File: src/rtl/colorizer_pkg.sv
// Shared fade-controller types: FSM state encoding and the pFadeCmd command codes.
package colorizer_pkg;

    typedef enum logic [1:0] {
        StIdle    = 2'd0,
        StFadeIn  = 2'd1,
        StFadeOut = 2'd2
    } fadeState_t;

    typedef enum logic [1:0] {
        CmdHold    = 2'b00,
        CmdFadeIn  = 2'b01,
        CmdFadeOut = 2'b10,
        CmdSnap    = 2'b11
    } fadeCmd_t;

endpackage

File: src/rtl/layer_colorizer_if.sv
// Pixel bus between the layer sources / DTG and the colorizer, plus the VGA colour outputs.
interface layer_colorizer_if #(
    parameter int NUM_LAYERS = 4,
    parameter int COLOR_W    = 4
);
    localparam int PIX_W = 3 * COLOR_W;

    logic [NUM_LAYERS*PIX_W-1:0] pLayerPix;
    logic [NUM_LAYERS-1:0]       pLayerOpaque;
    logic [PIX_W-1:0]            pBackground;
    logic                        pVideo_on;
    logic [COLOR_W-1:0]          pRed_VGA;
    logic [COLOR_W-1:0]          pGreen_VGA;
    logic [COLOR_W-1:0]          pBlue_VGA;
    logic                        pVideo_on_out;

    modport master (
        output pLayerPix, pLayerOpaque, pBackground, pVideo_on,
        input  pRed_VGA, pGreen_VGA, pBlue_VGA, pVideo_on_out
    );

    modport slave (
        input  pLayerPix, pLayerOpaque, pBackground, pVideo_on,
        output pRed_VGA, pGreen_VGA, pBlue_VGA, pVideo_on_out
    );

endinterface

File: src/rtl/fade_ctrl.sv
// Fade FSM and brightness level counter; steps once per frame, saturates at 0 and FADE_MAX.
module fade_ctrl
    import colorizer_pkg::*;
#(
    parameter int COLOR_W = 4
) (
    input  logic               pClk,
    input  logic               pReset,
    input  logic               pFrameStart,
    input  logic [1:0]         pFadeCmd,
    input  logic               pFadeGo,
    output logic               pFadeBusy,
    output logic [COLOR_W:0]   pFadeLevel
);
    localparam int FADE_MAX = 2 ** COLOR_W;
    localparam int LVL_W    = COLOR_W + 1;
    localparam logic [LVL_W-1:0] LvlMax = LVL_W'(FADE_MAX);
    localparam logic [LVL_W-1:0] LvlOne = LVL_W'(1);

    fadeState_t fadeState;

    // A command wins over a frame tick in the same cycle; stepping resumes on the next tick.
    always_ff @(posedge pClk) begin
        if (pReset) begin
            fadeState  <= StIdle;
            pFadeLevel <= LvlMax;
            pFadeBusy  <= 1'b0;
        end else if (pFadeGo) begin
            unique case (fadeCmd_t'(pFadeCmd))
                CmdHold: begin
                    fadeState <= StIdle;
                    pFadeBusy <= 1'b0;
                end
                CmdFadeIn: begin
                    fadeState <= StFadeIn;
                    pFadeBusy <= 1'b1;
                end
                CmdFadeOut: begin
                    fadeState <= StFadeOut;
                    pFadeBusy <= 1'b1;
                end
                CmdSnap: begin
                    fadeState  <= StIdle;
                    pFadeLevel <= LvlMax;
                    pFadeBusy  <= 1'b0;
                end
            endcase
        end else if (pFrameStart) begin
            case (fadeState)
                StFadeIn: begin
                    if (pFadeLevel != LvlMax) pFadeLevel <= pFadeLevel + LvlOne;
                    if (pFadeLevel >= LvlMax - LvlOne) begin
                        fadeState <= StIdle;
                        pFadeBusy <= 1'b0;
                    end
                end
                StFadeOut: begin
                    if (pFadeLevel != '0) pFadeLevel <= pFadeLevel - LvlOne;
                    if (pFadeLevel <= LvlOne) begin
                        fadeState <= StIdle;
                        pFadeBusy <= 1'b0;
                    end
                end
                default: ;
            endcase
        end
    end

endmodule

File: src/rtl/layer_colorizer.sv
// Two-stage pixel pipeline: priority layer select, then per-channel brightness scaling.
module layer_colorizer
    import colorizer_pkg::*;
#(
    parameter int NUM_LAYERS = 4,
    parameter int COLOR_W    = 4
) (
    input  logic             pClk,
    input  logic             pReset,
    layer_colorizer_if.slave vid,
    input  logic             pFrameStart,
    input  logic [1:0]       pFadeCmd,
    input  logic             pFadeGo,
    output logic             pFadeBusy,
    output logic [COLOR_W:0] pFadeLevel
);
    localparam int PIX_W = 3 * COLOR_W;
    localparam int LVL_W = COLOR_W + 1;

    logic [PIX_W-1:0]   pixSel;
    logic [PIX_W-1:0]   s1Pix;
    logic               s1Vid;
    logic [COLOR_W-1:0] redQ, greenQ, blueQ;
    logic               vidQ;

    fade_ctrl #(
        .COLOR_W(COLOR_W)
    ) uFadeCtrl (
        .pClk       (pClk),
        .pReset     (pReset),
        .pFrameStart(pFrameStart),
        .pFadeCmd   (pFadeCmd),
        .pFadeGo    (pFadeGo),
        .pFadeBusy  (pFadeBusy),
        .pFadeLevel (pFadeLevel)
    );

    // Full-width product then drop COLOR_W LSBs; level FADE_MAX is an exact pass-through.
    function automatic logic [COLOR_W-1:0] scaleChan(input logic [COLOR_W-1:0] c,
                                                     input logic [LVL_W-1:0]   lvl);
        logic [2*COLOR_W-1:0] prod;
        prod = (2*COLOR_W)'(c) * (2*COLOR_W)'(lvl);
        return COLOR_W'(prod >> COLOR_W);
    endfunction

    // Descending scan so the lowest opaque index ends up selected.
    always_comb begin
        pixSel = vid.pBackground;
        for (int k = NUM_LAYERS - 1; k >= 0; k--) begin
            if (vid.pLayerOpaque[k]) pixSel = vid.pLayerPix[k*PIX_W +: PIX_W];
        end
        if (!vid.pVideo_on) pixSel = '0;
    end

    always_ff @(posedge pClk) begin
        if (pReset) begin
            s1Pix  <= '0;
            s1Vid  <= 1'b0;
            redQ   <= '0;
            greenQ <= '0;
            blueQ  <= '0;
            vidQ   <= 1'b0;
        end else begin
            s1Pix <= pixSel;
            s1Vid <= vid.pVideo_on;
            vidQ  <= s1Vid;
            if (s1Vid) begin
                redQ   <= scaleChan(s1Pix[2*COLOR_W +: COLOR_W], pFadeLevel);
                greenQ <= scaleChan(s1Pix[COLOR_W +: COLOR_W], pFadeLevel);
                blueQ  <= scaleChan(s1Pix[0 +: COLOR_W], pFadeLevel);
            end else begin
                redQ   <= '0;
                greenQ <= '0;
                blueQ  <= '0;
            end
        end
    end

    assign vid.pRed_VGA      = redQ;
    assign vid.pGreen_VGA    = greenQ;
    assign vid.pBlue_VGA     = blueQ;
    assign vid.pVideo_on_out = vidQ;

endmodule

File: src/flat_wrapper.sv
// flat-port wrapper written by rule: the top's interface ports become plain ports
module layer_colorizer_flat import colorizer_pkg::*;
#(
    parameter int NUM_LAYERS = 4,
    parameter int COLOR_W    = 4
)
  (pClk, pReset, pFrameStart, pFadeCmd, pFadeGo, pFadeBusy, pFadeLevel, vid_pLayerPix, vid_pLayerOpaque, vid_pBackground, vid_pVideo_on, vid_pRed_VGA, vid_pGreen_VGA, vid_pBlue_VGA, vid_pVideo_on_out);
  layer_colorizer_if #(.NUM_LAYERS(NUM_LAYERS), .COLOR_W(COLOR_W)) vid_i ();
  input  logic pClk;
  input  logic pReset;
  input  logic pFrameStart;
  input  logic [1:0] pFadeCmd;
  input  logic pFadeGo;
  output logic pFadeBusy;
  output logic [COLOR_W:0] pFadeLevel;
  input wire logic [$bits(vid_i.pLayerPix)-1:0] vid_pLayerPix;
  input wire logic [$bits(vid_i.pLayerOpaque)-1:0] vid_pLayerOpaque;
  input wire logic [$bits(vid_i.pBackground)-1:0] vid_pBackground;
  input wire logic [$bits(vid_i.pVideo_on)-1:0] vid_pVideo_on;
  output wire logic [$bits(vid_i.pRed_VGA)-1:0] vid_pRed_VGA;
  output wire logic [$bits(vid_i.pGreen_VGA)-1:0] vid_pGreen_VGA;
  output wire logic [$bits(vid_i.pBlue_VGA)-1:0] vid_pBlue_VGA;
  output wire logic [$bits(vid_i.pVideo_on_out)-1:0] vid_pVideo_on_out;
  assign vid_i.pLayerPix = vid_pLayerPix;
  assign vid_i.pLayerOpaque = vid_pLayerOpaque;
  assign vid_i.pBackground = vid_pBackground;
  assign vid_i.pVideo_on = vid_pVideo_on;
  assign vid_pRed_VGA = vid_i.pRed_VGA;
  assign vid_pGreen_VGA = vid_i.pGreen_VGA;
  assign vid_pBlue_VGA = vid_i.pBlue_VGA;
  assign vid_pVideo_on_out = vid_i.pVideo_on_out;
  layer_colorizer #(.NUM_LAYERS(NUM_LAYERS), .COLOR_W(COLOR_W)) u_core (.pClk(pClk), .pReset(pReset), .vid(vid_i), .pFrameStart(pFrameStart), .pFadeCmd(pFadeCmd), .pFadeGo(pFadeGo), .pFadeBusy(pFadeBusy), .pFadeLevel(pFadeLevel));
endmodule
File: config.mk
export PLATFORM = asap7
export DESIGN_NAME = layer_colorizer_flat
export DESIGN_NICKNAME = d
export VERILOG_FILES = /design/src/rtl/colorizer_pkg.sv /design/src/rtl/layer_colorizer_if.sv /design/src/rtl/fade_ctrl.sv /design/src/rtl/layer_colorizer.sv /design/src/flat_wrapper.sv
export SDC_FILE = /design/constraint.sdc
export NUM_CORES = 1
export LEC_CHECK = 0
export ABC_AREA = 1
export BUFFER_PORTS_ARGS = -buffer_cell BUFx2_ASAP7_75t_R
export CORE_MARGIN = 1.5
export CORE_UTILIZATION = 47
export CORNER = TC
export CTS_CLUSTER_DIAMETER = 5
export DETAILED_ROUTE_END_ITERATION = 8
export GPL_TIMING_DRIVEN = 0
export PLACE_DENSITY = 0.68
export SETUP_SLACK_MARGIN = 5.0
export SYNTH_ARGS = -nofsm -noshare
export SYNTH_HDL_FRONTEND = slang
export SYNTH_HIERARCHICAL = 1
export SYNTH_MINIMUM_KEEP_SIZE = 0
export SYNTH_SLANG_ARGS = --single-unit
File: constraint.sdc
# times in ps, capacitances in fF
create_clock -name pClk -period 1220 [get_ports pClk]
set_input_delay 122 -clock pClk [delete_from_list [all_inputs] [get_ports pClk]]
set_output_delay 122 -clock pClk [all_outputs]
set_load 5 [all_outputs]
==> After elaboration in Yosys (flattened, before gate mapping) <==
Index checks and enable logic that the tools add are counted.
{ "word_totals": {"ff_bits": 34, "latchBits": 0, "ram_bits": 0, "rom_bits": 0, "in_bits": 71, "out_inout_bits": 19, "wordCells": 61, "mem_count": 0} }
{ "op_classes": {"add_sub_neg": 2, "multipliers": 3, "div": 0, "n_lt_le_gt_ge": 2, "eq_ne": 11, "shift": 0, "n_mux": 22, "bitwise_logic": 2, "n_reduce_logical": 10} }
{ "ops": {"columns": ["operator", "n"], "rows": [
  ["12-bit 2-to-1 mux", 4],
  ["5-bit 2-to-1 mux", 5],
  ["4-bit by 5-bit multiplier with 8-bit output", 3],
  ["3-bit != test (second input constant)", 4],
  ["5-bit case mux with 2 select lines", 1],
  ["2-bit 2-to-1 mux", 4],
  ["2-bit OR reduction", 4],
  ["2-bit equality test (second input constant)", 3],
  ["2-bit case mux with 3 select lines", 1],
  ["5-bit by 1-bit adder with 5-bit output (second input constant)", 1],
  ["5-bit by 4-bit greater-or-equal comparator with 1-bit output (second input constant)", 1],
  ["5-bit by 1-bit <= comparator with 1-bit output (second input constant)", 1],
  ["5-bit != test (second input constant)", 1],
  ["5-bit AND reduction", 1],
  ["5-bit nonzero test", 1],
  ["5-bit by 1-bit subtractor with 5-bit output (second input constant)", 1],
  ["2-bit by 1-bit equality test with 1-bit output (second input constant)", 2],
  ["1-bit 2-to-1 mux", 4],
  ["1-bit case mux with 2 select lines", 2],
  ["2-bit case mux with 2 select lines", 1],
  ["4-bit AND reduction", 1],
  ["3-bit nonzero test", 1],
  ["2-bit zero test", 1],
  ["2-bit by 1-bit != test with 1-bit output (second input constant)", 1],
  ["2 further kinds", 3]
]} }

==> Depth between registers and ports, before layout <==
{ "logic_depth": {"ltp_word": 5, "ltp_mapped": 15, "mapped_depth_nobuf": 14} }

==> Modules after synthesis <==
The synthesis kept the hierarchy.
{ "by_module_without_submodules": {"columns": ["mod", "n_inst", "cells_each", "area_per_inst_um2"], "rows": [
  ["layer_colorizer", 1, 387, 43.215],
  ["fade_ctrl", 1, 93, 10.673]
]} }

==> Least setup slack after synthesis <==
No wires, ideal clock.
{ "synth_timing": {"kind": "reg2reg", "start": "reg u_core.uFadeCtrl.pFadeLevel[2]", "end": "reg u_core.blueQ[2], in the netlist u_core/vid.pBlue_VGA[2]", "t_arrival_ps": 492.9, "required_time_ps": 1199.6, "slack_ps": 706.7, "path_stages_with_launch": 12, "synth_period_minus_slack_ps": 513.3, "path_cell_list": "DFFHQNx1 -> INVx2 -> INVx1 -> BUFx3 -> NOR2x1 -> FAx1 -> FAx1 -> FAx1 -> INVx1 -> FAx1 -> OR2x2 -> AND3x1"} }
{ "synth_between": {"elab_chain_len": 1} }
{ "synth_rtl": {"columns": ["item", "line", "text"], "rows": [
  ["from (decl)", "fade_ctrl.sv:13", "output logic [COLOR_W:0] pFadeLevel"],
  ["from (signal assigned)", "fade_ctrl.sv:26", "pFadeLevel <= LvlMax;"],
  ["from (signal assigned)", "fade_ctrl.sv:44", "pFadeLevel <= LvlMax;"],
  ["from (signal assigned)", "fade_ctrl.sv:51", "if (pFadeLevel != LvlMax) pFadeLevel <= pFadeLevel + LvlOne;"],
  ["4-bit by 5-bit multiplier with 8-bit output", "layer_colorizer.sv:42", "prod = (2*COLOR_W)'(c) * (2*COLOR_W)'(lvl);"],
  ["to (signal assigned)", "layer_colorizer.sv:70", "blueQ <= scaleChan(s1Pix[0 +: COLOR_W], pFadeLevel);"],
  ["to (decl)", "layer_colorizer.sv:23", "logic [COLOR_W-1:0] redQ, greenQ, blueQ;"]
]} }
Every way passes these cells.
A chain may end at the register's enable or synchronous reset.

==> Worst setup path in the final report <==
Ends and elaborated chain as after synthesis.

==> impl_metrics.ini <==
[sta]
final-hold-violation-count = 0
worst_pin_slew_ps = 138
setup_ws_ps = 675
rsz0062_at_grt = false
fmax_mhz = 1830
fin_tns_setup_ps = 0
skew_ps = 3.66
fin_crit_sh_pct = 44.7
slew_viol_final = 0
finalCriticalPeriod_ps = 545
relSlewSlack_pct = 56.8
finalSetupViolCount = 0

[grt]
grt.overflow.total = 0
grt_use_total_pct = 6.39
grt_max_degree = 13
grt_pass1_vias = 3726
grt_pass1_wl_mm = 1.64

[synth]
synth_comb_area_leader = simple AND/OR/NAND/NOR gates
synth_area_leaders = DFFHQNx1 18%, NOR2x1 12%, NAND2x1 6.7%
yosys.area_share.simple_pct = 30.5
syn_nets = 567
synth_cells = 480
syn_area_um2 = 53.9
synthArstFlopShare_pct = 0
yosysWarnings = 34
synth_compound_area_share_pct = 25.1
synth_cell_types = 36
synthXorXnorAreaFrac_pct = 7.90
yosys.area.top_type = DFFHQNx1
synth_top_cell_area_share_pct = 18.4
synth_seq_cells = 34
synth_adder_area_share_pct = 6.79
yosys_most_used_dff = DFFHQNx1
syn_avg_cell_area_um2 = 0.112
ys_seq_area_share_pct = 18.4

[floorplan]
core-area_um2 = 113
die_h_um = 13.7
fp.dieW_um = 13.7
rows = 39
ioPinCount = 90
start_util_pct = 47.9
dieArea_um2 = 188

[setup_path]
crit_slowest_cell = FAx1
crit_arrival_ps = 589
critPathLaunchType = register
path_buf_inv = 4
cp_max_fo = 10
critPathTopFamily = adder cells
worstSetupPathType = register to register
max_stage_delay_ps = 116
r2r_slack_ps = 675
required_ps = 1264
crit_path_cell_trace = INVx2 -> INVx1 -> BUFx3 -> NOR2x1 -> FAx1 -> FAx1 -> FAx1 -> INVx1 -> FAx1 -> OR2x2 -> AND3x1
critical_path.most_common_cell = FAx1
end_kind = register

[clocking]
tritoncts = built
cts_resized = 0
post-cts-setup-buffers = 0
clkSlewWorstSetupHoldPaths_ps = 25
cts_sinks = 34
cts-root-buf = BUFx4
cts_made_buffers = 5
htree_levels = 2
clockBufferDepth = 2
postCtsHoldBufs = 0
clk_latency_ps = 57

[pwr]
switching_share_pct = 31.4
p_leak_nw = 56.2
peakVddDrop_mv = 0.949
p_switching_uw = 31.2
seqPwrFrac_pct = 36.5
power_density_nw_per_um2 = 1560
p_int_uw = 67.9
p_clk_share_pct = 32.1
combPwrFrac_pct = 31.4

[detailed_routing]
wl_per_cell_um = 1.48
drtPass1Iterations = 3
wirelength_um = 962
ant_nets = 0
remaining_drc_errors = 0
drt_iter0_drc = 59
vias_per_cell = 5.73
vias = 3736

[layout]
area_delta_synth_final_pct = 18.2
final_nets = 660
drive_gt1_share_pct = 37.8
seq_area_um2 = 9.91
multiInputGateArea_um2 = 37.9
nFillCells = 636
diodes = 0

[run_status]
status = completed

[placement]
dp_hpwl_um = 886
port_buffers = 86
dp_slack_ps = 673
gp_congestion = 0.565

[run]
drv_cap = 0

[hold_path]
hp-class = register to register
## stage by stage
step	hold WS, ps	util, %	power, mW	cells	cell area [um^2]
after floorplan	64.7	-	0.0621	480	53.9
after global placement	63.2	55.5	0.0684	644	62.4
after detailed placement	63.4	55.5	0.0688	644	62.4
after CTS	63.7	56.6	0.0999	652	63.7
after global routing	66.9	56.6	0.102	652	63.7
final	62.9	56.6	0.0991	652	63.7
## kinds of logic (layout without fill, tap and decap cells)
kind of cell | after synthesis | after routing
AOI/OAI and AO/OA | 120 | 120
buffers and inverters | 109 | 203
and+or+nand+nor | 172 | 172
xor gates and xnor gates | 26 | 26
adders and majority gates | 19 | 19
DFF | 34 | 34
## cell type report
type,count,share of cell area [%]
Buffer,18,2.72
Clock buffer,7,1.81
Clock inverter,1,0.160
Inverter,91,6.85
Multi-Input combinational cell,337,59.5
Sequential cell,34,15.6
Tap cell,78,3.57
Timing Repair Buffer,86,9.84
## power by group through the flow
| stage | Sequential [mW] | Combinational [mW] | Clock [mW] |
|---|---|---|---|
| after detailed placement | 0.0376 | 0.0313 | 0 |
| after global placement | 0.0375 | 0.0309 | 0 |
| after CTS | 0.0362 | 0.0313 | 0.0324 |
| final | 0.0362 | 0.0311 | 0.0318 |
| after global routing | 0.0363 | 0.0327 | 0.0335 |
| after floorplan | 0.0374 | 0.0248 | 0 |
## Yosys cell counts, types with 2 or more instances
library cell	instances
AND2x2	20
INVx2	6
DFFHQNx1	34
AOI21x1	22
AOI211x1	14
NAND2x2	7
INVx4	4
NOR2x1	72
XOR2x1	5
OR2x2	5
AO32x1	2
XNOR2x2	2
BUFx3	3
NOR2x2	8
AO21x1	32
FAx1	16
XOR2x2	18
NAND3x1	5
BUFx6f	2
BUFx2	11
OAI21x1	22
OR3x1	5
MAJx2	3
AND3x1	6
OA21x2	26
NAND2x1	41
INVx3	4
INVx1	77
## per-layer routing
metal,global-route usage (%),wire length (um)
M2,12.1,347
M3,12.5,435
M4,5.19,155
M5,1.59,24
M6,0,0
M7,0,0
## worst paths after layout
path	startpoint	to	cells past startpoint
setup / recovery	u_core/uFadeCtrl/pFadeLevel[2]$_SDFFE_PP0P_	u_core/vid.pBlue_VGA[2]$_SDFF_PP0_	11
setup reg to reg	u_core/uFadeCtrl/pFadeLevel[2]$_SDFFE_PP0P_	u_core/vid.pBlue_VGA[2]$_SDFF_PP0_	11
hold reg to reg	u_core/uFadeCtrl/pFadeBusy$_SDFFE_PP0P_	u_core/uFadeCtrl/pFadeBusy$_SDFFE_PP0P_	3
hold / removal	u_core/uFadeCtrl/pFadeBusy$_SDFFE_PP0P_	u_core/uFadeCtrl/pFadeBusy$_SDFFE_PP0P_	3
## sequential cells by signal, indices dropped and copies added (netlist names)
register,cells
u_core/vid.pBlue_VGA,4
u_core/vid.pGreen_VGA,4
u_core/uFadeCtrl/pFadeLevel,5
u_core/uFadeCtrl/pFadeBusy,1
u_core/vid.pRed_VGA,4
u_core/vid.pVideo_on_out,1
u_core/s1Vid,1
u_core/s1Pix,12
u_core/uFadeCtrl/fadeState,2
## worst register-to-register path, stage delays in order, from the launching register on
cell      delay [ps]
DFFHQNx1          67
INVx2             28
INVx1             37
BUFx3             42
NOR2x1            21
FAx1              69
FAx1             116
FAx1              47
INVx1             21
FAx1              32
OR2x2             31
AND3x1            22
## cells in the final DEF, fill, tap and decap left out, types with 6 or more instances in the layout
master / count
OAI21x1: 22
AND2x2: 20
NOR2x2: 8
AND3x1: 6
XOR2x2: 18
AOI21x1: 22
NAND2x1: 41
OA21x2: 26
INVx2: 6
NAND2x2: 7
DFFHQNx1: 34
INVx1: 77
BUFx2: 97
FAx1: 16
AOI211x1: 14
AO21x1: 32
NOR2x1: 72
Power figures use the tool's default switching activity.
